==> src/rtl/fp16_pkg.sv <==
// FP16 encoding constants and the drain FSM state type shared by the converter and drain block.
// No logic here; pure definitions.
package fp16_pkg;

   localparam int FP16_EXP_BIAS = 15;
   localparam int FP16_EXP_MAX  = 31;
   localparam int FP16_MANT_W   = 10;
   localparam logic [15:0] FP16_INF = 16'h7C00;

   typedef enum logic [1:0] {
      IDLE  = 2'd0,
      LOAD  = 2'd1,
      DRAIN = 2'd2
   } drain_state_e;

endpackage

==> src/rtl/fx_to_fp16.sv <==
// Block fixed-point (signed acc scaled by 2^(exp-15-FRAC_BITS)) to FP16, purely combinational.
// Truncates toward zero, saturates to +/-Inf, flushes would-be subnormals to signed zero.
module fx_to_fp16
   import fp16_pkg::*;
#(
   parameter int ACC_WIDTH = 32,
   parameter int FRAC_BITS = 10
) (
   input  logic [ACC_WIDTH-1:0] acc,
   input  logic [4:0]           exp,
   output logic [15:0]          fp16
);

   localparam int PW = $clog2(ACC_WIDTH);
   localparam logic [PW-1:0] TOP = PW'(ACC_WIDTH - 1);
   localparam logic signed [15:0] E_MAX = 16'(FP16_EXP_MAX);

   logic                   sign;
   logic [ACC_WIDTH-1:0]   mag;
   logic [ACC_WIDTH-1:0]   norm;
   logic [PW-1:0]          lead;
   logic signed [15:0]     e_wide;
   logic [FP16_MANT_W-1:0] mant;

   // Negation in unsigned ACC_WIDTH bits keeps the most negative input correct.
   assign sign = acc[ACC_WIDTH-1];
   assign mag  = sign ? (~acc + ACC_WIDTH'(1)) : acc;

   always_comb begin
      lead = '0;
      for (int b = 0; b < ACC_WIDTH; b++) begin
         if (mag[b]) lead = b[PW-1:0];
      end
   end

   assign norm   = mag << (TOP - lead);
   assign mant   = FP16_MANT_W'(norm >> (ACC_WIDTH - 1 - FP16_MANT_W));
   assign e_wide = 16'(exp) + 16'(lead) - 16'(FRAC_BITS);

   always_comb begin
      if (mag == '0)
         fp16 = 16'h0000;
      else if (e_wide >= E_MAX)
         fp16 = {sign, FP16_INF[14:0]};
      else if (e_wide <= 16'sd0)
         fp16 = {sign, 15'h0000};
      else
         fp16 = {sign, e_wide[4:0], mant};
   end

endmodule

==> src/rtl/systolic_drain.sv <==
// Snapshots an N*N tile on the rising edge of acc_done and streams FP16 results in PE order.
// First valid 2 cycles after capture, then one per cycle; output register holds under out_ready=0.
module systolic_drain
   import fp16_pkg::*;
#(
   parameter int ACC_WIDTH = 32,
   parameter int N         = 2,
   parameter int FRAC_BITS = 10,
   localparam int NE       = N * N,
   localparam int IDX_W    = (NE > 1) ? $clog2(NE) : 1
) (
   input  logic                    clk,
   input  logic                    rst,
   input  logic                    acc_done,
   input  logic [NE*ACC_WIDTH-1:0] acc_in,
   input  logic [NE*5-1:0]         exp_in,
   output logic                    out_valid,
   input  logic                    out_ready,
   output logic [15:0]             out_data,
   output logic [IDX_W-1:0]        out_idx,
   output logic                    out_last,
   output logic                    busy,
   output logic                    overrun
);

   localparam int CW = $clog2(NE + 1);

   drain_state_e                  state_d, state_q;
   logic [CW-1:0]                 cnt_d, cnt_q;
   logic                          acc_done_d, acc_done_q;
   logic [NE-1:0][ACC_WIDTH-1:0]  bank_acc_d, bank_acc_q;
   logic [NE-1:0][4:0]            bank_exp_d, bank_exp_q;
   logic                          out_valid_d, out_valid_q;
   logic [15:0]                   out_data_d, out_data_q;
   logic [IDX_W-1:0]              out_idx_d, out_idx_q;
   logic                          out_last_d, out_last_q;
   logic                          overrun_d, overrun_q;

   logic                          cap;
   logic                          hs;
   logic [IDX_W-1:0]              sel_idx;
   logic [15:0]                   conv_fp16;

   assign cap     = acc_done & ~acc_done_q;
   assign hs      = out_valid_q & out_ready;
   assign sel_idx = (cnt_q < CW'(NE)) ? cnt_q[IDX_W-1:0] : '0;

   fx_to_fp16 #(
      .ACC_WIDTH (ACC_WIDTH),
      .FRAC_BITS (FRAC_BITS)
   ) u_conv (
      .acc  (bank_acc_q[sel_idx]),
      .exp  (bank_exp_q[sel_idx]),
      .fp16 (conv_fp16)
   );

   always_comb begin
      state_d     = state_q;
      cnt_d       = cnt_q;
      acc_done_d  = acc_done;
      bank_acc_d  = bank_acc_q;
      bank_exp_d  = bank_exp_q;
      out_valid_d = out_valid_q;
      out_data_d  = out_data_q;
      out_idx_d   = out_idx_q;
      out_last_d  = out_last_q;
      overrun_d   = overrun_q;

      case (state_q)
         IDLE: begin
            if (cap) begin
               bank_acc_d = acc_in;
               bank_exp_d = exp_in;
               cnt_d      = '0;
               state_d    = LOAD;
            end
         end
         LOAD: begin
            out_data_d  = conv_fp16;
            out_idx_d   = '0;
            out_valid_d = 1'b1;
            out_last_d  = (NE == 1);
            cnt_d       = CW'(1);
            state_d     = DRAIN;
         end
         DRAIN: begin
            if (hs) begin
               if (out_last_q) begin
                  out_valid_d = 1'b0;
                  out_last_d  = 1'b0;
                  state_d     = IDLE;
               end else if (cnt_q < CW'(NE)) begin
                  out_data_d = conv_fp16;
                  out_idx_d  = sel_idx;
                  out_last_d = (cnt_q == CW'(NE - 1));
                  cnt_d      = cnt_q + CW'(1);
               end
            end
         end
         default: state_d = IDLE;
      endcase

      // A tile arriving before the current one has fully drained is dropped.
      if (cap && (state_q != IDLE)) overrun_d = 1'b1;
   end

   always_ff @(posedge clk) begin
      if (rst) begin
         state_q     <= IDLE;
         cnt_q       <= '0;
         acc_done_q  <= 1'b0;
         out_valid_q <= 1'b0;
         out_data_q  <= '0;
         out_idx_q   <= '0;
         out_last_q  <= 1'b0;
         overrun_q   <= 1'b0;
      end else begin
         state_q     <= state_d;
         cnt_q       <= cnt_d;
         acc_done_q  <= acc_done_d;
         out_valid_q <= out_valid_d;
         out_data_q  <= out_data_d;
         out_idx_q   <= out_idx_d;
         out_last_q  <= out_last_d;
         overrun_q   <= overrun_d;
      end
   end

   always_ff @(posedge clk) begin
      bank_acc_q <= bank_acc_d;
      bank_exp_q <= bank_exp_d;
   end

   assign out_valid = out_valid_q;
   assign out_data  = out_data_q;
   assign out_idx   = out_idx_q;
   assign out_last  = out_last_q;
   assign busy      = (state_q != IDLE);
   assign overrun   = overrun_q;

endmodule

==> config.mk <==
export PLATFORM = asap7
export DESIGN_NAME = systolic_drain
export DESIGN_NICKNAME = d
export VERILOG_FILES = /design/src/rtl/fp16_pkg.sv /design/src/rtl/fx_to_fp16.sv /design/src/rtl/systolic_drain.sv
export SDC_FILE = /design/constraint.sdc
export NUM_CORES = 1
export LEC_CHECK = 0
export ABC_CLOCK_PERIOD_IN_PS = 925
export BUFFER_PORTS_ARGS = -buffer_cell BUFx2_ASAP7_75t_R
export CAP_MARGIN = 5
export CORE_ASPECT_RATIO = 0.6
export CORE_MARGIN = 2
export CORE_UTILIZATION = 40
export CORNER = TC
export DETAILED_ROUTE_END_ITERATION = 7
export PLACE_DENSITY = 0.72
export SYNTH_ARGS = -nofsm -noshare
export SYNTH_HDL_FRONTEND = slang
export SYNTH_SLANG_ARGS = --single-unit
==> constraint.sdc <==
# times in ps, capacitances in fF
create_clock -name clk -period 925 [get_ports clk]
set_clock_uncertainty 5 [all_clocks]
set_input_delay 46.25 -clock clk [delete_from_list [all_inputs] [get_ports clk]]
set_output_delay 46.25 -clock clk [all_outputs]
set_load 5 [all_outputs]
==> asap7_excerpts/config.mk <==
# From asap7/config.mk (excerpt)
# A value set with ?= is a default, which the design's own settings replace.
export DONT_USE_CELLS          = *x1p*_ASAP7* *xp*_ASAP7*
export DONT_USE_CELLS          += SDF* ICG*
export IO_PLACER_H             ?= M4
export IO_PLACER_V             ?= M5
export PLACE_DENSITY ?= 0.60
export MIN_ROUTING_LAYER       ?= M2
export MIN_CLK_ROUTING_LAYER   ?= M4
export MAX_ROUTING_LAYER       ?= M7
==> asap7_excerpts/tech.lef <==
# From asap7/lef/asap7_tech_1x_201209.lef (excerpt)
LAYER M1
  TYPE ROUTING ;
  DIRECTION VERTICAL ;
  PITCH 0.036 ;
  WIDTH 0.018 ;
END M1
LAYER M2
  TYPE ROUTING ;
  DIRECTION HORIZONTAL ;
  WIDTH 0.018 ;
  PITCH 0.045 0.036 ;
END M2
LAYER M3
  TYPE ROUTING ;
  DIRECTION VERTICAL ;
  PITCH 0.036 ;
  WIDTH 0.018 ;
END M3
LAYER M4
  TYPE ROUTING ;
  DIRECTION HORIZONTAL ;
  PITCH 0.048 ;
  WIDTH 0.024 ;
END M4
LAYER M5
  TYPE ROUTING ;
  DIRECTION VERTICAL ;
  PITCH 0.048 ;
  WIDTH 0.024 ;
END M5
LAYER M6
  TYPE ROUTING ;
  DIRECTION HORIZONTAL ;
  PITCH 0.064 ;
  WIDTH 0.032 ;
END M6
LAYER M7
  TYPE ROUTING ;
  DIRECTION VERTICAL ;
  PITCH 0.064 ;
  WIDTH 0.032 ;
  TYPE ROUTING ;
  DIRECTION VERTICAL ;
END M7
# From asap7/lef/asap7sc7p5t_28_R_1x_220121a.lef (excerpt)
SITE asap7sc7p5t
  CLASS CORE ;
  SIZE 0.054 BY 0.270 ;
END asap7sc7p5t
==> asap7_excerpts/setRC.tcl <==
# From asap7/setRC.tcl (excerpt)
# kohm/um and fF/um, for estimates until the routed wires are extracted.
set_layer_rc -layer M2 -resistance 4.62311E-02 -capacitance 1.84542E-01
set_layer_rc -layer M3 -resistance 3.63251E-02 -capacitance 1.53955E-01
set_layer_rc -layer M4 -resistance 2.03083E-02 -capacitance 1.89434E-01
set_layer_rc -layer M5 -resistance 1.93005E-02 -capacitance 1.71593E-01
set_layer_rc -layer M6 -resistance 1.18619E-02 -capacitance 1.76146E-01
set_layer_rc -layer M7 -resistance 1.25311E-02 -capacitance 1.47030E-01
set_wire_rc -signal -resistance 3.23151E-02 -capacitance 1.73323E-01
set_wire_rc -clock -resistance 5.13971E-02 -capacitance 1.44549E-01
==> asap7_excerpts/cells.lib <==
/* An excerpt, not the whole library; the values are those that the flow read. Cells: for some kinds
   of gate, the type with the most instances after synthesis (run 1). Some cells of the worst setup
   path after synthesis (run 1) are included. Delay tables are given for some arcs of that path, cut
   to the rows and columns near its slews and loads. Where several tables fit an arc's edges, the
   slowest sets its delay; tables that set no delay on this path are left out. Units and nominal
   conditions, the same in each file, are given once. Other cells, attributes and tables are
   omitted. */
/* asap7/lib/NLDM/asap7sc7p5t_AO_RVT_TT_nldm_211120.lib.gz */
library (asap7sc7p5t_AO_RVT_TT_nldm_211120) {
  delay_model : table_lookup;
  capacitive_load_unit (1,ff);
  leakage_power_unit : "1pW";
  time_unit : "1ps";
  voltage_unit : "1V";
  nom_temperature : 25;
  nom_voltage : 0.7;
  operating_conditions (PVT_0P7V_25C) {
    process : 1;
    temperature : 25;
    voltage : 0.7;
  }
  cell (AO21x1_ASAP7_75t_R) {
    area : 0.08748;
    leakage_power () {
      value : 121.333;
    }
    pin (Y) {
      direction : output;
      function : "(A1 * A2) + (B)";
    }
    pin (A1) {
      direction : input;
      capacitance : 0.556025;
    }
    pin (A2) {
      direction : input;
      capacitance : 0.57002;
    }
    pin (B) {
      direction : input;
      capacitance : 0.570737;
    }
  }
}
/* asap7/lib/NLDM/asap7sc7p5t_INVBUF_RVT_TT_nldm_220122.lib.gz */
library (asap7sc7p5t_INVBUF_RVT_TT_nldm_211120) {
  lu_table_template (delay_template_7x7_x1) {
    variable_1 : input_net_transition;
    variable_2 : total_output_net_capacitance;
  }
  cell (BUFx2_ASAP7_75t_R) {
    area : 0.0729;
    leakage_power () {
      value : 136.426;
    }
    pin (Y) {
      direction : output;
      function : "A";
      timing () {
        related_pin : "A";
        timing_sense : positive_unate;
        timing_type : combinational;
        cell_rise (delay_template_7x7_x1) {
          index_1 ("20, 40, 80");
          index_2 ("2.88, 5.76, 11.52, 23.04");
          values ( \
            "25.515, 31.5351, 43.0399, 65.9169", \
            "31.04, 37.1229, 48.6769, 71.4952", \
            "38.488, 44.615, 56.2311, 79.1033" \
          );
        }
      }
    }
    pin (A) {
      direction : input;
      capacitance : 0.534279;
    }
  }
  cell (INVx3_ASAP7_75t_R) {
    area : 0.0729;
    pin (Y) {
      direction : output;
      function : "!A";
      timing () {
        related_pin : "A";
        timing_sense : negative_unate;
        timing_type : combinational;
        cell_rise (delay_template_7x7_x1) {
          index_1 ("20, 40");
          index_2 ("5.76, 11.52");
          values ( \
            "17.0909, 24.6852", \
            "23.2044, 32.3012" \
          );
        }
      }
    }
    pin (A) {
      direction : input;
      capacitance : 1.76686;
    }
  }
}
/* asap7/lib/NLDM/asap7sc7p5t_OA_RVT_TT_nldm_211120.lib.gz */
library (asap7sc7p5t_OA_RVT_TT_nldm_211120) {
  lu_table_template (delay_template_7x7_x1) {
    variable_1 : input_net_transition;
    variable_2 : total_output_net_capacitance;
  }
  cell (OA31x2_ASAP7_75t_R) {
    area : 0.2187;
    pin (Y) {
      direction : output;
      function : "(A1 * B1) + (A2 * B1) + (A3 * B1)";
      timing () {
        related_pin : "A2";
        timing_sense : positive_unate;
        timing_type : combinational;
        cell_fall (delay_template_7x7_x1) {
          index_1 ("5, 10, 20");
          index_2 ("2.88, 5.76");
          values ( \
            "27.4228, 33.2223", \
            "28.68, 34.4989", \
            "31.1155, 36.9496" \
          );
        }
      }
    }
    pin (A1) {
      direction : input;
      capacitance : 0.881756;
    }
    pin (A2) {
      direction : input;
      capacitance : 0.886317;
    }
    pin (A3) {
      direction : input;
      capacitance : 1.06364;
    }
    pin (B1) {
      direction : input;
      capacitance : 0.5018;
    }
  }
}
/* asap7/lib/NLDM/asap7sc7p5t_SEQ_RVT_TT_nldm_220123.lib */
library (asap7sc7p5t_SEQ_RVT_TT_nldm_220123) {
  cell (DFFHQNx1_ASAP7_75t_R) {
    area : 0.2916;
    leakage_power () {
      value : 229.737;
    }
    pin (QN) {
      direction : output;
      function : "IQN";
    }
    pin (CLK) {
      direction : input;
      capacitance : 0.474736;
    }
    pin (D) {
      direction : input;
      capacitance : 0.558822;
    }
    ff (IQN,IQNN) {
      clocked_on : "CLK";
      next_state : "!D";
    }
  }
}
/* asap7/lib/NLDM/asap7sc7p5t_SIMPLE_RVT_TT_nldm_211120.lib.gz */
library (asap7sc7p5t_SIMPLE_RVT_TT_nldm_211120) {
  lu_table_template (delay_template_7x7_x1) {
    variable_1 : input_net_transition;
    variable_2 : total_output_net_capacitance;
  }
  cell (FAx1_ASAP7_75t_R) {
    area : 0.20412;
    pin (CON) {
      direction : output;
      function : "(!A * !B) + (!A * !CI) + (!B * !CI)";
      timing () {
        related_pin : "A";
        timing_sense : negative_unate;
        timing_type : combinational;
        when : "(!B * CI)";
        cell_fall (delay_template_7x7_x1) {
          index_1 ("10, 20, 40, 80");
          index_2 ("1.44, 2.88");
          values ( \
            "20.398, 28.7557", \
            "22.9261, 31.3277", \
            "27.4998, 36.1978", \
            "34.4601, 44.5073" \
          );
        }
      }
    }
    pin (SN) {
      direction : output;
      function : "(A * B * !CI) + (A * !B * CI) + (!A * B * CI) + (!A * !B * !CI)";
    }
    pin (A) {
      direction : input;
      capacitance : 1.82696;
    }
    pin (B) {
      direction : input;
      capacitance : 1.99671;
    }
    pin (CI) {
      direction : input;
      capacitance : 1.49446;
    }
  }
  cell (NOR2x1_ASAP7_75t_R) {
    area : 0.08748;
    leakage_power () {
      value : 82.0628;
    }
    pin (Y) {
      direction : output;
      function : "(!A * !B)";
    }
    pin (A) {
      direction : input;
      capacitance : 1.00136;
    }
    pin (B) {
      direction : input;
      capacitance : 1.01718;
    }
  }
  cell (OR4x1_ASAP7_75t_R) {
    area : 0.10206;
    pin (Y) {
      direction : output;
      function : "(A) + (B) + (C) + (D)";
      timing () {
        related_pin : "D";
        timing_sense : positive_unate;
        timing_type : combinational;
        cell_fall (delay_template_7x7_x1) {
          index_1 ("5, 10, 20");
          index_2 ("1.44, 2.88, 5.76");
          values ( \
            "40.7448, 47.3437, 58.3922", \
            "41.7428, 48.3407, 59.393", \
            "43.6281, 50.2253, 61.2706" \
          );
        }
      }
    }
    pin (A) {
      direction : input;
      capacitance : 0.596175;
    }
    pin (B) {
      direction : input;
      capacitance : 0.551855;
    }
    pin (C) {
      direction : input;
      capacitance : 0.547777;
    }
    pin (D) {
      direction : input;
      capacitance : 0.567232;
    }
  }
}
* After elaboration in Yosys (flattened, before gate mapping) *
Index checks and enable logic that the tools add are counted.

operators by class
  equality and inequality tests = 8
  div/mod/pow operators = 0
  mux-type cells = 64
  $mul = 0
  shift operators = 1
  add/subtract/negate cells = 5
  bitwise operators = 4
  reduce and logical (&&, ||, !) cells = 12
  order comparisons = 4

operators with widths
  operator                                                                              number
  5-bit two-way mux                                                                     31
  32-bit binary-select mux with 2-bit select                                            1
  16-bit two-way mux                                                                    4
  32-bit two-way mux                                                                    2
  32-bit by 1-bit adder with 32-bit output, second input constant                       1
  32-bit logical NOT                                                                    1
  32-bit inverter                                                                       1
  16-bit one-hot mux with 2 select lines                                                1
  32-bit by 5-bit << shifter with 31-bit output                                         1
  15-bit two-way mux                                                                    2
  16-bit by 6-bit greater-or-equal comparator with 1-bit output, second input constant  1
  16-bit by 1-bit <= comparator with 1-bit output, second input constant                1
  16-bit by 4-bit subtractor with 16-bit output, second input constant                  1
  2-bit two-way mux                                                                     7
  3-bit two-way mux                                                                     4
  5-bit binary-select mux with 2-bit select                                             1
  2-bit inequality test, second input constant                                          5
  3-bit one-hot mux with 3 select lines                                                 1
  5-bit by 5-bit adder with 6-bit output                                                1
  1-bit two-way mux                                                                     6
  2-bit one-hot mux with 3 select lines                                                 1
  3-bit AND reduction                                                                   2
  5-bit AND reduction                                                                   1
  5-bit subtractor, first input constant                                                1
  16 further kinds                                                                      20

storage, ports and cells
  register bits after elaboration = 175
  memories kept = 0
  output and inout port bits = 22
  latch bits = 0
  memory bits (writable) = 0
  bits of input ports = 152
  ROM bits = 0
  logic and storage cells = 114

* Depth between registers and ports, before layout *
Gate-level depths: netlist (run 1).

  depth after elaboration = 48
  gate-level depth with buffers = 26
  mapped depth without buffers = 20

* Hierarchy *
A second synthesis (run 1) with hierarchy kept.

unflattened totals
  cell total of the unflattened synthesis = 1390
  area, all modules = 172.336 um^2

modules (own cells, without submodules)
  module          times used  cells each  area an instance (um^2)
  systolic_drain  1           832         111.041
  fx_to_fp16      1           558         61.294

* Worst setup path before layout (run 1) *
No wires, ideal clock.

  kind = register to register
  from = register cnt_q[0]
  to = register out_data_q[3] (netlist: out_data[3])
  stages on the path, launching flop included = 26
  arrival = 842.4 ps
  path buffers = 5
  required time = 899.8 ps
  library setup time = 20.2 ps
  setup slack = 57.4 ps
  path through = DFFHQNx1 -> BUFx6f -> INVx8 -> BUFx12f -> AND4x1 -> AOI221x1 -> OR5x1 -> OA211x2 -> OR5x1 -> BUFx6f -> OR3x1 -> OA211x2 -> OR3x2 -> OA21x2 -> OA31x2 -> INVx3 -> BUFx2 -> BUFx3 -> FAx1 -> MAJx2 -> MAJx2 -> XNOR2x2 -> OA31x2 -> AND2x2 -> OR4x1 -> OAI22x1

on the way
  longest elaborated chain between the ends = 48

ends and longest elaborated chain
  item                                             line                                        text
  start: declaration                               systolic_drain.sv:29                        logic [CW-1:0] cnt_d, cnt_q;
  start signal: assignment                         systolic_drain.sv:119                       cnt_q <= cnt_d;
  3-bit less-than comparator                       systolic_drain.sv:46, systolic_drain.sv:92
  2-bit two-way mux                                systolic_drain.sv:46                        assign sel_idx = (cnt_q < CW'(NE)) ? cnt_q[IDX_W-1:0] : '0;
  32-bit binary-select mux with 2-bit select       systolic_drain.sv:52                        .acc (bank_acc_q[sel_idx]),
  32-bit two-way mux (not written as such)         systolic_drain.sv:52
  32-bit inverter                                  fx_to_fp16.sv:27                            assign mag = sign ? (~acc + ACC_WIDTH'(1)) : acc;
  32-bit by 1-bit adder with 32-bit output         fx_to_fp16.sv:27
  32-bit two-way mux                               fx_to_fp16.sv:27
  1-bit two-way mux                                fx_to_fp16.sv:32                            if (mag[b]) lead = b[PW-1:0];
  (+32 left out)                                   n/a
  16-bit by 1-bit <= comparator with 1-bit output  fx_to_fp16.sv:45                            else if (e_wide <= 16'sd0)
  15-bit two-way mux                               fx_to_fp16.sv:45
  15-bit two-way mux                               fx_to_fp16.sv:43                            else if (e_wide >= E_MAX)
  16-bit two-way mux                               fx_to_fp16.sv:41                            if (mag == '0)
  16-bit two-way mux                               systolic_drain.sv:92                        end else if (cnt_q < CW'(NE)) begin
  16-bit two-way mux                               systolic_drain.sv:88                        if (out_last_q) begin
  16-bit two-way mux                               systolic_drain.sv:87                        if (hs) begin
  16-bit one-hot mux with 2 select lines           systolic_drain.sv:69                        case (state_q)
  end signal: assignment                           systolic_drain.sv:122                       out_data_q <= out_data_d;
  end: declaration                                 systolic_drain.sv:34                        logic [15:0] out_data_d, out_data_q;

Parallel ways exist; a longest one is shown, timed or not. The select of a mux whose other input is x is not followed.
A chain may end at the register's enable or synchronous reset.

* Worst setup path after layout (run 1) *
  from = register cnt_q[0]
  to = register out_data_q[7] (netlist: out_data[7])

The elaborated chain is that of the path after synthesis.

* Use of the excerpt's cells after synthesis (run 1) *
instances and area
  cell              number  area of all instances (um^2)
  AO21x1            263     23.007
  DFFHQNx1          175     51.030
  NOR2x1            167     14.609
  BUFx2             86      6.269
  OA31x2            8       1.750
  OR4x1             8       0.816
  FAx1              1       0.204
  INVx3             1       0.073
  other types (46)  688     74.329
  all cells         1397    172.088

* Worst setup path after synthesis (run 1), arc by arc *
No wires, ideal clock.

launch
  kind = register to register
  clock arrival at the launching flip-flop = 0.0 ps

arcs
  cell           timing arc  edge in and out  input transition (ps)  load (fF)  arc delay (ps)  arrival at the output (ps)
  DFFHQNx1       CLK -> QN   rise -> fall     0.0                    1.20       47.2            47.2
  BUFx6f         A -> Y      fall -> fall     22.9                   8.94       26.5            73.6
  INVx8          A -> Y      fall -> rise     15.1                   6.24       10.3            83.9
  BUFx12f        A -> Y      rise -> rise     11.5                   6.43       17.8            101.7
  AND4x1         C -> Y      rise -> rise     9.9                    1.34       33.7            135.4
  AOI221x1       C -> Y      rise -> fall     20.2                   2.33       23.5            159.0
  OR5x1          D -> Y      fall -> fall     45.0                   2.14       60.2            219.1
  OA211x2        A2 -> Y     fall -> fall     27.0                   0.47       35.5            254.6
  OR5x1          B -> Y      fall -> fall     12.3                   1.20       44.9            299.5
  BUFx6f         A -> Y      fall -> fall     19.8                   6.10       23.6            323.1
  OR3x1          C -> Y      fall -> fall     11.8                   2.80       38.7            361.8
  OA211x2        A2 -> Y     fall -> fall     26.0                   1.90       39.0            400.8
  (+2 left out)  n/a         n/a              n/a                    n/a        n/a             n/a
  OA31x2         A2 -> Y     fall -> fall     11.5                   5.50       34.3            506.5
  INVx3          A -> Y      fall -> rise     26.6                   6.07       19.6            526.1
  BUFx2          A -> Y      rise -> rise     23.8                   7.04       35.1            561.2
  BUFx3          A -> Y      rise -> rise     34.5                   9.12       35.5            596.7
  FAx1           A -> CON    rise -> fall     31.0                   1.52       25.9            622.6
  MAJx2          A -> Y      fall -> fall     34.3                   0.96       33.7            656.3
  MAJx2          C -> Y      fall -> fall     11.1                   0.97       27.9            684.2
  XNOR2x2        A -> Y      fall -> fall     10.7                   3.32       32.9            717.1
  OA31x2         B1 -> Y     fall -> fall     18.3                   3.23       36.2            753.3
  AND2x2         B -> Y      fall -> fall     19.4                   1.13       23.5            776.8
  OR4x1          D -> Y      fall -> fall     9.3                    2.94       48.4            825.3
  OAI22x1        B1 -> Y     fall -> rise     29.1                   0.56       17.2            842.4

end of the path
  arrival = 842.4 ps
  required time = 899.8 ps
  setup slack = 57.4 ps

==> flow_metrics.py, run 1 <==
metrics = {
    "run_status": {
        "outcome": "complete, no violations",
    },
    "worst_setup_path": {
        "critical_path.max_stage_delay_ps": 72,
        "r2r_setup_slack_ps": 31,
        "crit_path_end_kind": "flip-flop",
        "arrival_ps": 950,
        "critPathLaunch": "cnt_q[0]$_SDFFE_PP0P_",
        "cp_slowest_cell": "DFFHQNx2",
        "start_kind": "flip-flop",
        "r2r_start": "cnt_q[0]$_SDFFE_PP0P_",
        "worst-path-buf-inv": 1,
        "critPathTopFamily": "simple AND/OR/NAND/NOR gates",
        "cp-endpoint": "out_data[7]$_SDFFE_PP0P_",
        "crit_path_max_fanout": 44,
        "crit_chain": "BUFx6f > AO21x1 > AOI221x1 > OR5x1 > OA211x2 > OR4x1 > AO21x1 > OA211x2 > OR3x2 > OR3x1 > OAI21x1 > AND3x1 > FAx1 > MAJx2 > MAJx2 > XNOR2x2 > OA31x2 > AND2x2 > OR4x1 > OAI22x1",
        "r2r_cells": 20,
        "cp.required_ps": 981,
        "path_depth": 20,
        "r2r-end": "out_data[7]$_SDFFE_PP0P_",
        "path_class": "flip-flop to flip-flop",
    },
    "floorplanning": {
        "design.core.area_um2": 418,
        "dieArea_um2": 618,
        "fp-row-count": 58,
        "chipWidth_um": 30.8,
        "start_util": 0.412,
        "chipHeight_um": 20.1,
        "ios": 174,
    },
    "logic_synthesis": {
        "synth-seq-cells": 175,
        "yosysSeqAreaShare": 0.297,
        "synth_cells": 1397,
        "synthFlopType": "DFFHQNx1",
        "syn-cell-area_um2": 172,
        "yosys_warnings": 1,
        "syn_avg_cell_area_um2": 0.123,
        "syn-num-nets": 1550,
        "synth_area_leaders": "DFFHQNx1 30%, AO21x1 13%, NOR2x1 8.5%",
        "yosysUniqueCellTypes": 54,
        "async_flop_share": 0,
        "netlist.area_leader.share": 0.297,
        "synth_top_area_cell": "DFFHQNx1",
    },
    "layout": {
        "layout-drive-gt1-share": 0.454,
        "fin_util": 0.511,
        "syn2layout_area_growth_pct": 24.0,
        "fillers": 2011,
        "n_antenna_cell": 0,
        "final_nets": 1963,
    },
    "sta": {
        "rsz0062_at_grt": "false",
        "drv_slew": 0,
        "hold_viol": 0,
        "fmax_mhz": 1120,
        "fin_crit_sh": 0.967,
        "post-route-min-period_ps": 894,
        "finalSetupViolCount": 0,
        "tightest_slew_ps": 269,
        "fin_setup_tns_ps": 0,
        "slew-limit-headroom": 0.160,
    },
    "hold_path": {
        "hp-class": "input port to flip-flop",
        "hp-start": "acc_in[32]",
    },
    "job": {
        "cap_viol_max_count": 0,
    },
    "global_route": {
        "grt_pass1_vias": 13300,
        "grtUsageTotal": 0.0874,
        "grt_pass1_wl_um": 7040,
        "overflow": 0,
        "grt_max_degree": 101,
    },
    "cts": {
        "clock-sinks": 175,
        "clockBufferDepth": 2,
        "cts_tree": "done",
        "postCtsSetupBuffers": 0,
        "clk_pin_slew_ps": 14,
        "cts-buffers-inserted": 17,
        "cts_max_level": 4,
        "clock_latency_ps": 84,
        "cts_root_buf": "BUFx8",
    },
    "drt": {
        "routed-via-count": 15000,
        "drt_pass1_iterations": 4,
        "wl_per_cell_um": 2.36,
        "viasPerCell": 7.62,
        "drc": 0,
        "antenna_left": 0,
        "wl_um": 4650,
        "drt_first_iter_violations": 496,
    },
    "placed_design": {
        "dpl.hpwl_um": 3400,
        "io_buffers": 173,
        "place_congestion": 0.602,
    },
    "power_and_ir_drop": {
        "power_density_nw_per_um2": 6110,
        "power.leakage_uw": 0.177,
        "ir_worst_vdd_mv": 2.28,
        "power.total_uw": 1300,
    },
}
==> per-layer routing <==
metal  vias to the layer above  routed length [um]  GRT usage
M1                        5799                   -          -
M2                        8011                1840      0.217
M3                        1031                2060      0.158
M4                         152                 563     0.0313
M5                           2                 184     0.0223
M6                           0                   0          0
M7                           -                   0          0
==> sequential cells by signal, indices dropped and copies added (netlist names) <==
register	count
cnt_q	3
overrun	1
bank_exp_q	20
state_q	2
out_valid	1
acc_done_q	1
out_data	16
out_idx	2
out_last	1
bank_acc_q	128
==> final cells by class <==
type                    count  area [um2]  area share
inverters                  58        2.77      0.0130
well taps                 146        4.26      0.0200
multi-input cells        1060         110       0.515
flip-flops and latches    175        51.1       0.239
clock inverters             8        1.81     0.00847
clock buffers              23        6.59      0.0309
repair buffers            498        36.9       0.173
==> cells by family (layout without fill, tap and decap cells) <==
group | after synthesis | count (layout) | synth area share
and+or+nand+nor | 505 | 505 | 0.273
DFF | 175 | 175 | 0.297
AOI/OAI and AO/OA | 511 | 511 | 0.326
xor gates and xnor gates | 39 | 39 | 0.0365
buffers and inverters | 162 | 587 | 0.0644
adders and majority gates | 5 | 5 | 0.00424
==> synthesized netlist by cell type (3+ instances only) <==
cell / n
OA31x2: 8
OR3x1: 35
AO211x2: 5
OA222x2: 3
AO32x2: 4
BUFx2: 86
NOR3x1: 5
AOI21x1: 28
AO221x1: 28
AO22x1: 3
OR4x1: 8
OR5x1: 3
BUFx6f: 5
OAI21x1: 27
DFFHQNx1: 175
NAND2x1: 62
OA211x2: 48
INVx1: 54
AO32x1: 10
AND4x1: 21
AOI221x1: 9
OR2x2: 31
AND5x1: 10
XNOR2x2: 24
XOR2x2: 13
BUFx3: 12
AO31x2: 4
MAJx2: 4
OAI22x1: 7
NOR2x1: 167
NAND3x1: 4
AO21x1: 263
AND3x1: 62
AND2x2: 85
AOI211x1: 12
OA21x2: 47
==> report_power, final <==
part / internal [uW] / switching (uW) / total, uW
Clock: 157 / 103 / 260
Sequential: 287 / 30.5 / 318
Combinational: 357 / 369 / 726
Total: 801 / 502 / 1300
==> repair_timing <==
item	4_1_cts	5_1_grt
hold buffers	282	18
resized for setup	0	1
hold endpoints to repair	159	18
setup endpoints to repair	0	3
==> worst reg2reg max path: stages (launching register included) <==
cell and delay [ps]:
DFFHQNx2 72, BUFx6f 44, AO21x1 69, AOI221x1 45, OR5x1 67, OA211x2 39
OR4x1 58, AO21x1 45, OA211x2 42, OR3x2 45, OR3x1 38, OAI21x1 17
AND3x1 31, FAx1 25, MAJx2 36, MAJx2 28, XNOR2x2 34, OA31x2 38
AND2x2 26, OR4x1 51, OAI22x1 19
==> cell usage in the layout (no fill, tap or decap), drive strengths merged, types with 8 or more instances in the layout <==
cell,count
DFFHQN,175
AO221,29
AND2,87
AND5,12
OA21,47
AO32,14
OA211,48
OR2,31
OAI21,27
OR4,10
AOI221,9
NAND2,62
BUF,521
AOI21,28
INV,62
XNOR2,26
OA31,8
AND4,23
OR3,36
NOR2,167
XOR2,13
AND3,62
AO21,263
AOI211,12
==> metrics by stage <==
step	instance area [um2]	hold slack, ps	cells	worst slack [ps]
after global placement	183	48.1	1637	53.1
final	213	2.92	1968	30.8
after CTS	212	0.00371	1950	35.5
after detailed placement	183	48.2	1637	41.8
after floorplan	172	45.5	1397	57.4
after global routing	213	0.889	1968	9.58
==> how the worst min path moves through the flow <==
| stage | to | depth (start not counted) | slack, ps |
|---|---|---|---|
| after floorplan | out_data[3]$_SDFFE_PP0P_ | 1 | 46 |
| after global placement | out_data[0]$_SDFFE_PP0P_ | 1 | 48 |
| after detailed placement | out_data[9]$_SDFFE_PP0P_ | 1 | 48 |
| after CTS | bank_acc_q[35]$_DFFE_PP_ | 3 | 0.004 |
| after global routing | bank_acc_q[32]$_DFFE_PP_ | 3 | 0.9 |
| final | bank_acc_q[32]$_DFFE_PP_ | 3 | 3 |
No activity file was read; power rests on OpenSTA's default activity.
==> run 2: changes to the inputs <==
--- a/config.mk
+++ b/config.mk
@@ -13,7 +13,9 @@
 export CORE_UTILIZATION = 40
 export CORNER = TC
 export DETAILED_ROUTE_END_ITERATION = 7
+export HOLD_SLACK_MARGIN = 10.0
 export PLACE_DENSITY = 0.72
+export SETUP_SLACK_MARGIN = 40.0
 export SYNTH_ARGS = -nofsm -noshare
 export SYNTH_HDL_FRONTEND = slang
 export SYNTH_SLANG_ARGS = --single-unit
==> run 2 against run 1 <==
Net effect:
- flip-flop and latch count unchanged
- via count rose by 1.5%
- combinational power rose by 2%
- critical path depth grew 1
- critical endpoint unchanged
==> flow_metrics.py, run 2 (synthesized netlist as in run 1, its figures left out) <==
metrics = {
    "global_route": {
        "grt_pass1_wl_um": 7140,
        "grtUsageTotal": 0.0888,
        "grt_pass1_vias": 13500,
        "grt_max_degree": 101,
        "overflow": 0,
    },
    "layout": {
        "n_antenna_cell": 0,
        "regArea_um2": 51.1,
        "largest_reg_flops": 128,
        "multiInputGateArea_um2": 110,
        "syn2layout_area_growth_pct": 26.9,
        "final_cell_mix": "528 x BUFx2, 261 x AO21x1, 173 x DFFHQNx1",
        "final_nets": 2025,
        "fin_util": 0.523,
        "fillers": 2011,
        "max_flop_register": "bank_acc_q",
        "final_common_cell": "BUFx2",
        "layout-drive-gt1-share": 0.476,
    },
    "drt": {
        "viasPerCell": 7.50,
        "wl_per_cell_um": 2.33,
        "drt_first_iter_violations": 491,
        "drc": 0,
        "drt_pass1_iterations": 4,
        "routed-via-count": 15200,
        "antenna_left": 0,
        "wl_um": 4730,
    },
    "cts": {
        "cts-buffers-inserted": 17,
        "cts_max_level": 4,
        "cts_tree": "done",
        "clock-sinks": 175,
        "cts_root_buf": "BUFx8",
        "clk_pin_slew_ps": 15,
        "clockBufferDepth": 2,
        "clock_latency_ps": 82,
    },
    "worst_setup_path": {
        "start_kind": "flip-flop",
        "path_class": "flip-flop to flip-flop",
        "crit_chain": "BUFx12f > AND2x2 > AO21x1 > AOI221x1 > OR5x1 > OA211x2 > OR4x2 > AO21x1 > OA211x2 > OR3x2 > OR3x1 > OAI21x1 > AND3x1 > FAx1 > MAJx2 > MAJx2 > XNOR2x2 > OA31x2 > AND2x2 > OR4x1 > OAI22x1",
        "critPathLaunch": "cnt_q[0]$_SDFFE_PP0P_",
        "crit_path_end_kind": "flip-flop",
        "cp-endpoint": "out_data[7]$_SDFFE_PP0P_",
        "cp.required_ps": 980,
        "r2r_cells": 21,
        "cp_slowest_cell": "DFFHQNx2",
        "crit_path_max_fanout": 45,
        "r2r-end": "out_data[7]$_SDFFE_PP0P_",
        "critical_path.max_stage_delay_ps": 75,
        "arrival_ps": 919,
        "r2r_setup_slack_ps": 61,
        "r2r_start": "cnt_q[0]$_SDFFE_PP0P_",
    },
    "floorplanning": {
        "dieArea_um2": 618,
        "design.core.area_um2": 418,
        "chipWidth_um": 30.8,
        "start_util": 0.412,
        "chipHeight_um": 20.1,
        "fp-row-count": 58,
        "ios": 174,
    },
    "sta": {
        "tightest_slew_ps": 259,
        "drv_slew": 0,
        "slew-limit-headroom": 0.189,
        "fin_setup_tns_ps": 0,
        "fmax_mhz": 1160,
        "finalSetupViolCount": 0,
        "hold_viol": 0,
        "fin_crit_sh": 0.934,
        "rsz0062_at_grt": "false",
        "post-route-min-period_ps": 864,
    },
    "run_status": {
        "outcome": "complete, no violations",
    },
    "power_and_ir_drop": {
        "ir_worst_vdd_mv": 2.27,
        "power_density_nw_per_um2": 6050,
        "power.total_uw": 1320,
        "power.leakage_uw": 0.183,
    },
    "placed_design": {
        "dpl.hpwl_um": 3400,
        "io_buffers": 173,
        "place_congestion": 0.602,
    },
    "job": {
        "cap_viol_max_count": 0,
    },
    "hold_path": {
        "hp-class": "input port to flip-flop",
    },
}
==> run 2: repair_timing <==
action,4_1_cts,5_1_grt
setup buffers,0,6
gates cloned,0,1
gates resized for setup,2,9
setup endpoints to repair,3,10
hold buffers,335,20
endpoints found under the hold margin,161,19
pin swaps,0,4
==> run 2: metrics by stage <==
step	worst slack (ps)	instance area, um2	std cells	hold WS [ps]
final	61.0	218	2030	12.9
after global routing	44.5	218	2030	10.8
after CTS	48.8	216	2003	-15.9
after detailed placement	41.8	183	1637	48.2
after global placement	53.1	183	1637	48.1
after floorplan	57.4	172	1397	45.5
==> run 2: worst min-delay path by stage <==
stage	startpoint	to	slack [ps]	cells after the start
after floorplan	out_data[3]$_SDFFE_PP0P_	out_data[3]$_SDFFE_PP0P_	46	1
after global placement	out_data[0]$_SDFFE_PP0P_	out_data[0]$_SDFFE_PP0P_	48	1
after detailed placement	out_data[9]$_SDFFE_PP0P_	out_data[9]$_SDFFE_PP0P_	48	1
after CTS	acc_in[8]	bank_acc_q[8]$_DFFE_PP_	-16	2
after global routing	acc_in[43]	bank_acc_q[43]$_DFFE_PP_	11	4
final	rst	state_q[1]$_SDFFE_PP0P_	13	3
==> run 2: routing by layer <==
layer	GRT usage	routed length [um]	part of all wire
M2	0.218	1840	0.39
M3	0.162	2130	0.45
M4	0.0310	573	0.12
M5	0.0242	186	0.039
M6	0	0	0
M7	0	0	0
==> run 2: final cells by class <==
cell class | instances | area share
repair buffers | 559 | 0.191
clock inverters | 8 | 0.00828
inverters | 58 | 0.0127
multi-input cells | 1061 | 0.505
clock buffers | 23 | 0.0302
flip-flops and latches | 175 | 0.234
well taps | 146 | 0.0195
==> run 2: worst max-delay path: cells and delay by family (launching register included) <==
family / cells / cell delay, ps
flops: 1 / 75
compound gates: 8 / 245
buf+inv: 1 / 35
xor+xnor: 1 / 34
fa+ha+maj: 3 / 89
simple gates: 8 / 342
==> run 2: power breakdown <==
part | switching [uW] | leakage (uW) | total (uW) | internal [uW]
logic | 372 | 0.131 | 742 | 370
clock network | 103 | 0.0116 | 260 | 157
registers | 30.8 | 0.0401 | 318 | 288
total | 507 | 0.183 | 1320 | 814
==> run 3: changes to the inputs <==
--- a/config.mk
+++ b/config.mk
@@ -15,6 +15,7 @@
 export DETAILED_ROUTE_END_ITERATION = 7
 export HOLD_SLACK_MARGIN = 10.0
 export PLACE_DENSITY = 0.72
+export REMOVE_ABC_BUFFERS = 1
 export SETUP_SLACK_MARGIN = 40.0
 export SYNTH_ARGS = -nofsm -noshare
 export SYNTH_HDL_FRONTEND = slang
==> run 3 against run 2 <==
Net effect:
- cell count is 1.6% lower
- maximum frequency is 0.84% lower
- critical path depth is 1 higher
- clock power is 7% lower
- routed wire length is 3.9% lower
- utilization is 0.80 points lower
- sequential share of layout area is 0.37 points higher
- first-iteration DRC count is 4.1% lower
==> flow_metrics.py, run 3 (synthesized netlist as in run 1, its figures left out) <==
metrics = {
    "sta": {
        "fin_setup_tns_ps": 0,
        "hold_viol": 0,
        "slew-limit-headroom": 0.127,
        "fmax_mhz": 1150,
        "post-route-min-period_ps": 871,
        "fin_crit_sh": 0.942,
        "drv_slew": 0,
        "finalSetupViolCount": 0,
        "tightest_slew_ps": 279,
        "rsz0062_at_grt": "false",
    },
    "layout": {
        "syn2layout_area_growth_pct": 25.0,
        "final_cell_mix": "488 x BUFx2, 261 x AO21x1, 172 x DFFHQNx1",
        "max_flop_register": "bank_acc_q",
        "final_common_cell": "BUFx2",
        "n_antenna_cell": 0,
        "largest_reg_flops": 128,
        "final_nets": 1992,
        "fin_cells": 1998,
        "layout-drive-gt1-share": 0.467,
    },
    "drt": {
        "drt_first_iter_violations": 471,
        "dr_wl_m3_um": 1970,
        "viasPerCell": 7.43,
        "wl_per_cell_um": 2.28,
        "drc": 0,
        "drt_pass1_iterations": 4,
        "wl_um": 4550,
        "antenna_left": 0,
        "wl_m2_um": 1930,
        "route.m4.wl_um": 499,
        "routed-via-count": 14900,
    },
    "power_and_ir_drop": {
        "ir_worst_vdd_mv": 3.14,
        "clockPowerShare": 0.188,
        "power_density_nw_per_um2": 6010,
        "p_comb_frac": 0.567,
        "seq_power_share": 0.245,
        "switching_share": 0.387,
        "power.total_uw": 1290,
        "power.leakage_uw": 0.180,
        "internal-power_uw": 792,
        "p_sw_uw": 500,
    },
    "worst_setup_path": {
        "path_class": "flip-flop to flip-flop",
        "start_kind": "flip-flop",
        "crit_path_max_fanout": 14,
        "crit_path_end_kind": "flip-flop",
        "arrival_ps": 927,
        "cp.required_ps": 981,
    },
    "cts": {
        "cts-buffers-inserted": 17,
        "clockBufferDepth": 2,
        "clk_pin_slew_ps": 14,
        "clock-sinks": 175,
        "cts_root_buf": "BUFx8",
        "cts_max_level": 4,
        "cts_tree": "done",
        "clock_latency_ps": 85,
    },
    "floorplanning": {
        "design.core.area_um2": 418,
        "chipHeight_um": 20.1,
        "dieArea_um2": 618,
        "start_util": 0.412,
        "chipWidth_um": 30.8,
        "ios": 174,
        "fp-row-count": 58,
    },
    "hold_path": {
        "hp-class": "input port to flip-flop",
    },
    "global_route": {
        "grt_pass1_vias": 13500,
        "grt_pass1_wl_um": 6950,
        "grt_max_degree": 101,
        "grtUsageTotal": 0.0860,
        "overflow": 0,
    },
    "placed_design": {
        "io_buffers": 173,
        "dpl.hpwl_um": 3330,
        "place_congestion": 0.591,
        "dp.cells": 1639,
    },
    "job": {
        "cap_viol_max_count": 0,
    },
    "run_status": {
        "outcome": "complete, no violations",
    },
}
==> run 3: changes by cell type in the layout (fill, tap and decap cells not counted), moves of 2 or more <==
cell and delta:
INVx5 +3, CKINVDCx6p67 -2, BUFx2 -40, AO221x1 +2, INVx3 +2, BUFx3 +5, AO221x2 -2, BUFx4f +3
==> run 3: final cells by class <==
class	instances	area, um2
clock inverters	9	1.09
repair buffers	526	39.5
fillers	2183	203
repair inverters	1	0.0875
flip-flops and latches	175	51.1
clock buffers	23	6.09
inverters	58	2.77
well taps	146	4.26
multi-input cells	1060	110
==> run 3: critical path, stage by stage (launching register included) <==
cell,delay (ps)
DFFHQNx2,82
BUFx3,32
BUFx3,28
AND2x2,26
AO21x1,29
NAND3x1,27
AOI211x1,30
BUFx6f,27
AND2x2,34
AO21x2,40
OR3x1,45
OA211x2,42
OR3x2,44
OR3x1,38
OAI21x1,18
BUFx3,34
NAND2x1,48
AO21x1,47
OA211x2,36
AO21x1,31
OA222x2,36
OA211x2,41
OAI22x1,14
==> run 3: timing repair <==
action                                  CTS  global route
setup buffers                             6             7
pin swaps                                 3             3
cloned                                    0             1
gates resized for setup                  11             7
hold buffers                            309             4
hold endpoints to repair                160             4
endpoints found under the setup margin   14            12
==> run 3: routing by layer <==
| metal | GRT usage | part of all wire | up-vias |
|---|---|---|---|
| M7 | 0 | 0 | - |
| M6 | 0 | 0 | 0 |
| M5 | 0.0198 | 0.031 | 2 |
| M4 | 0.0265 | 0.11 | 130 |
| M3 | 0.155 | 0.43 | 963 |
| M2 | 0.220 | 0.43 | 7895 |
| M1 | - | - | 5860 |
==> run 3: power by group through the flow <==
stage	clock network (uW)	registers, uW	logic, uW
after global placement	0	323	690
final	243	317	733
after global routing	253	319	762
after floorplan	0	320	616
after detailed placement	0	323	694
after CTS	245	317	723
==> run 3: through the flow <==
step	cell area (um2)	utilization	setup slack, ps	hold WS (ps)
2_1_floorplan	164	-	-311	36.0
3_3_place_gp	183	0.439	12.8	49.0
3_5_place_dp	183	0.439	-1.34	48.4
4_1_cts	214	0.512	41.6	10.0
5_1_grt	215	0.515	37.8	10.2
6_report	215	0.515	53.6	12.5
==> run 3: path summary, 6_finish.rpt <==
path                            startpoint                  endpoint  slack (ps)  cells past startpoint
setup / recovery     cnt_q[0]$_SDFFE_PP0P_  out_data[9]$_SDFFE_PP0P_          54                     22
hold / removal                  acc_in[12]  bank_acc_q[12]$_DFFE_PP_          12                      4
setup reg to reg     cnt_q[0]$_SDFFE_PP0P_  out_data[9]$_SDFFE_PP0P_          54                     22
hold reg to reg   out_data[4]$_SDFFE_PP0P_  out_data[4]$_SDFFE_PP0P_          48                      1
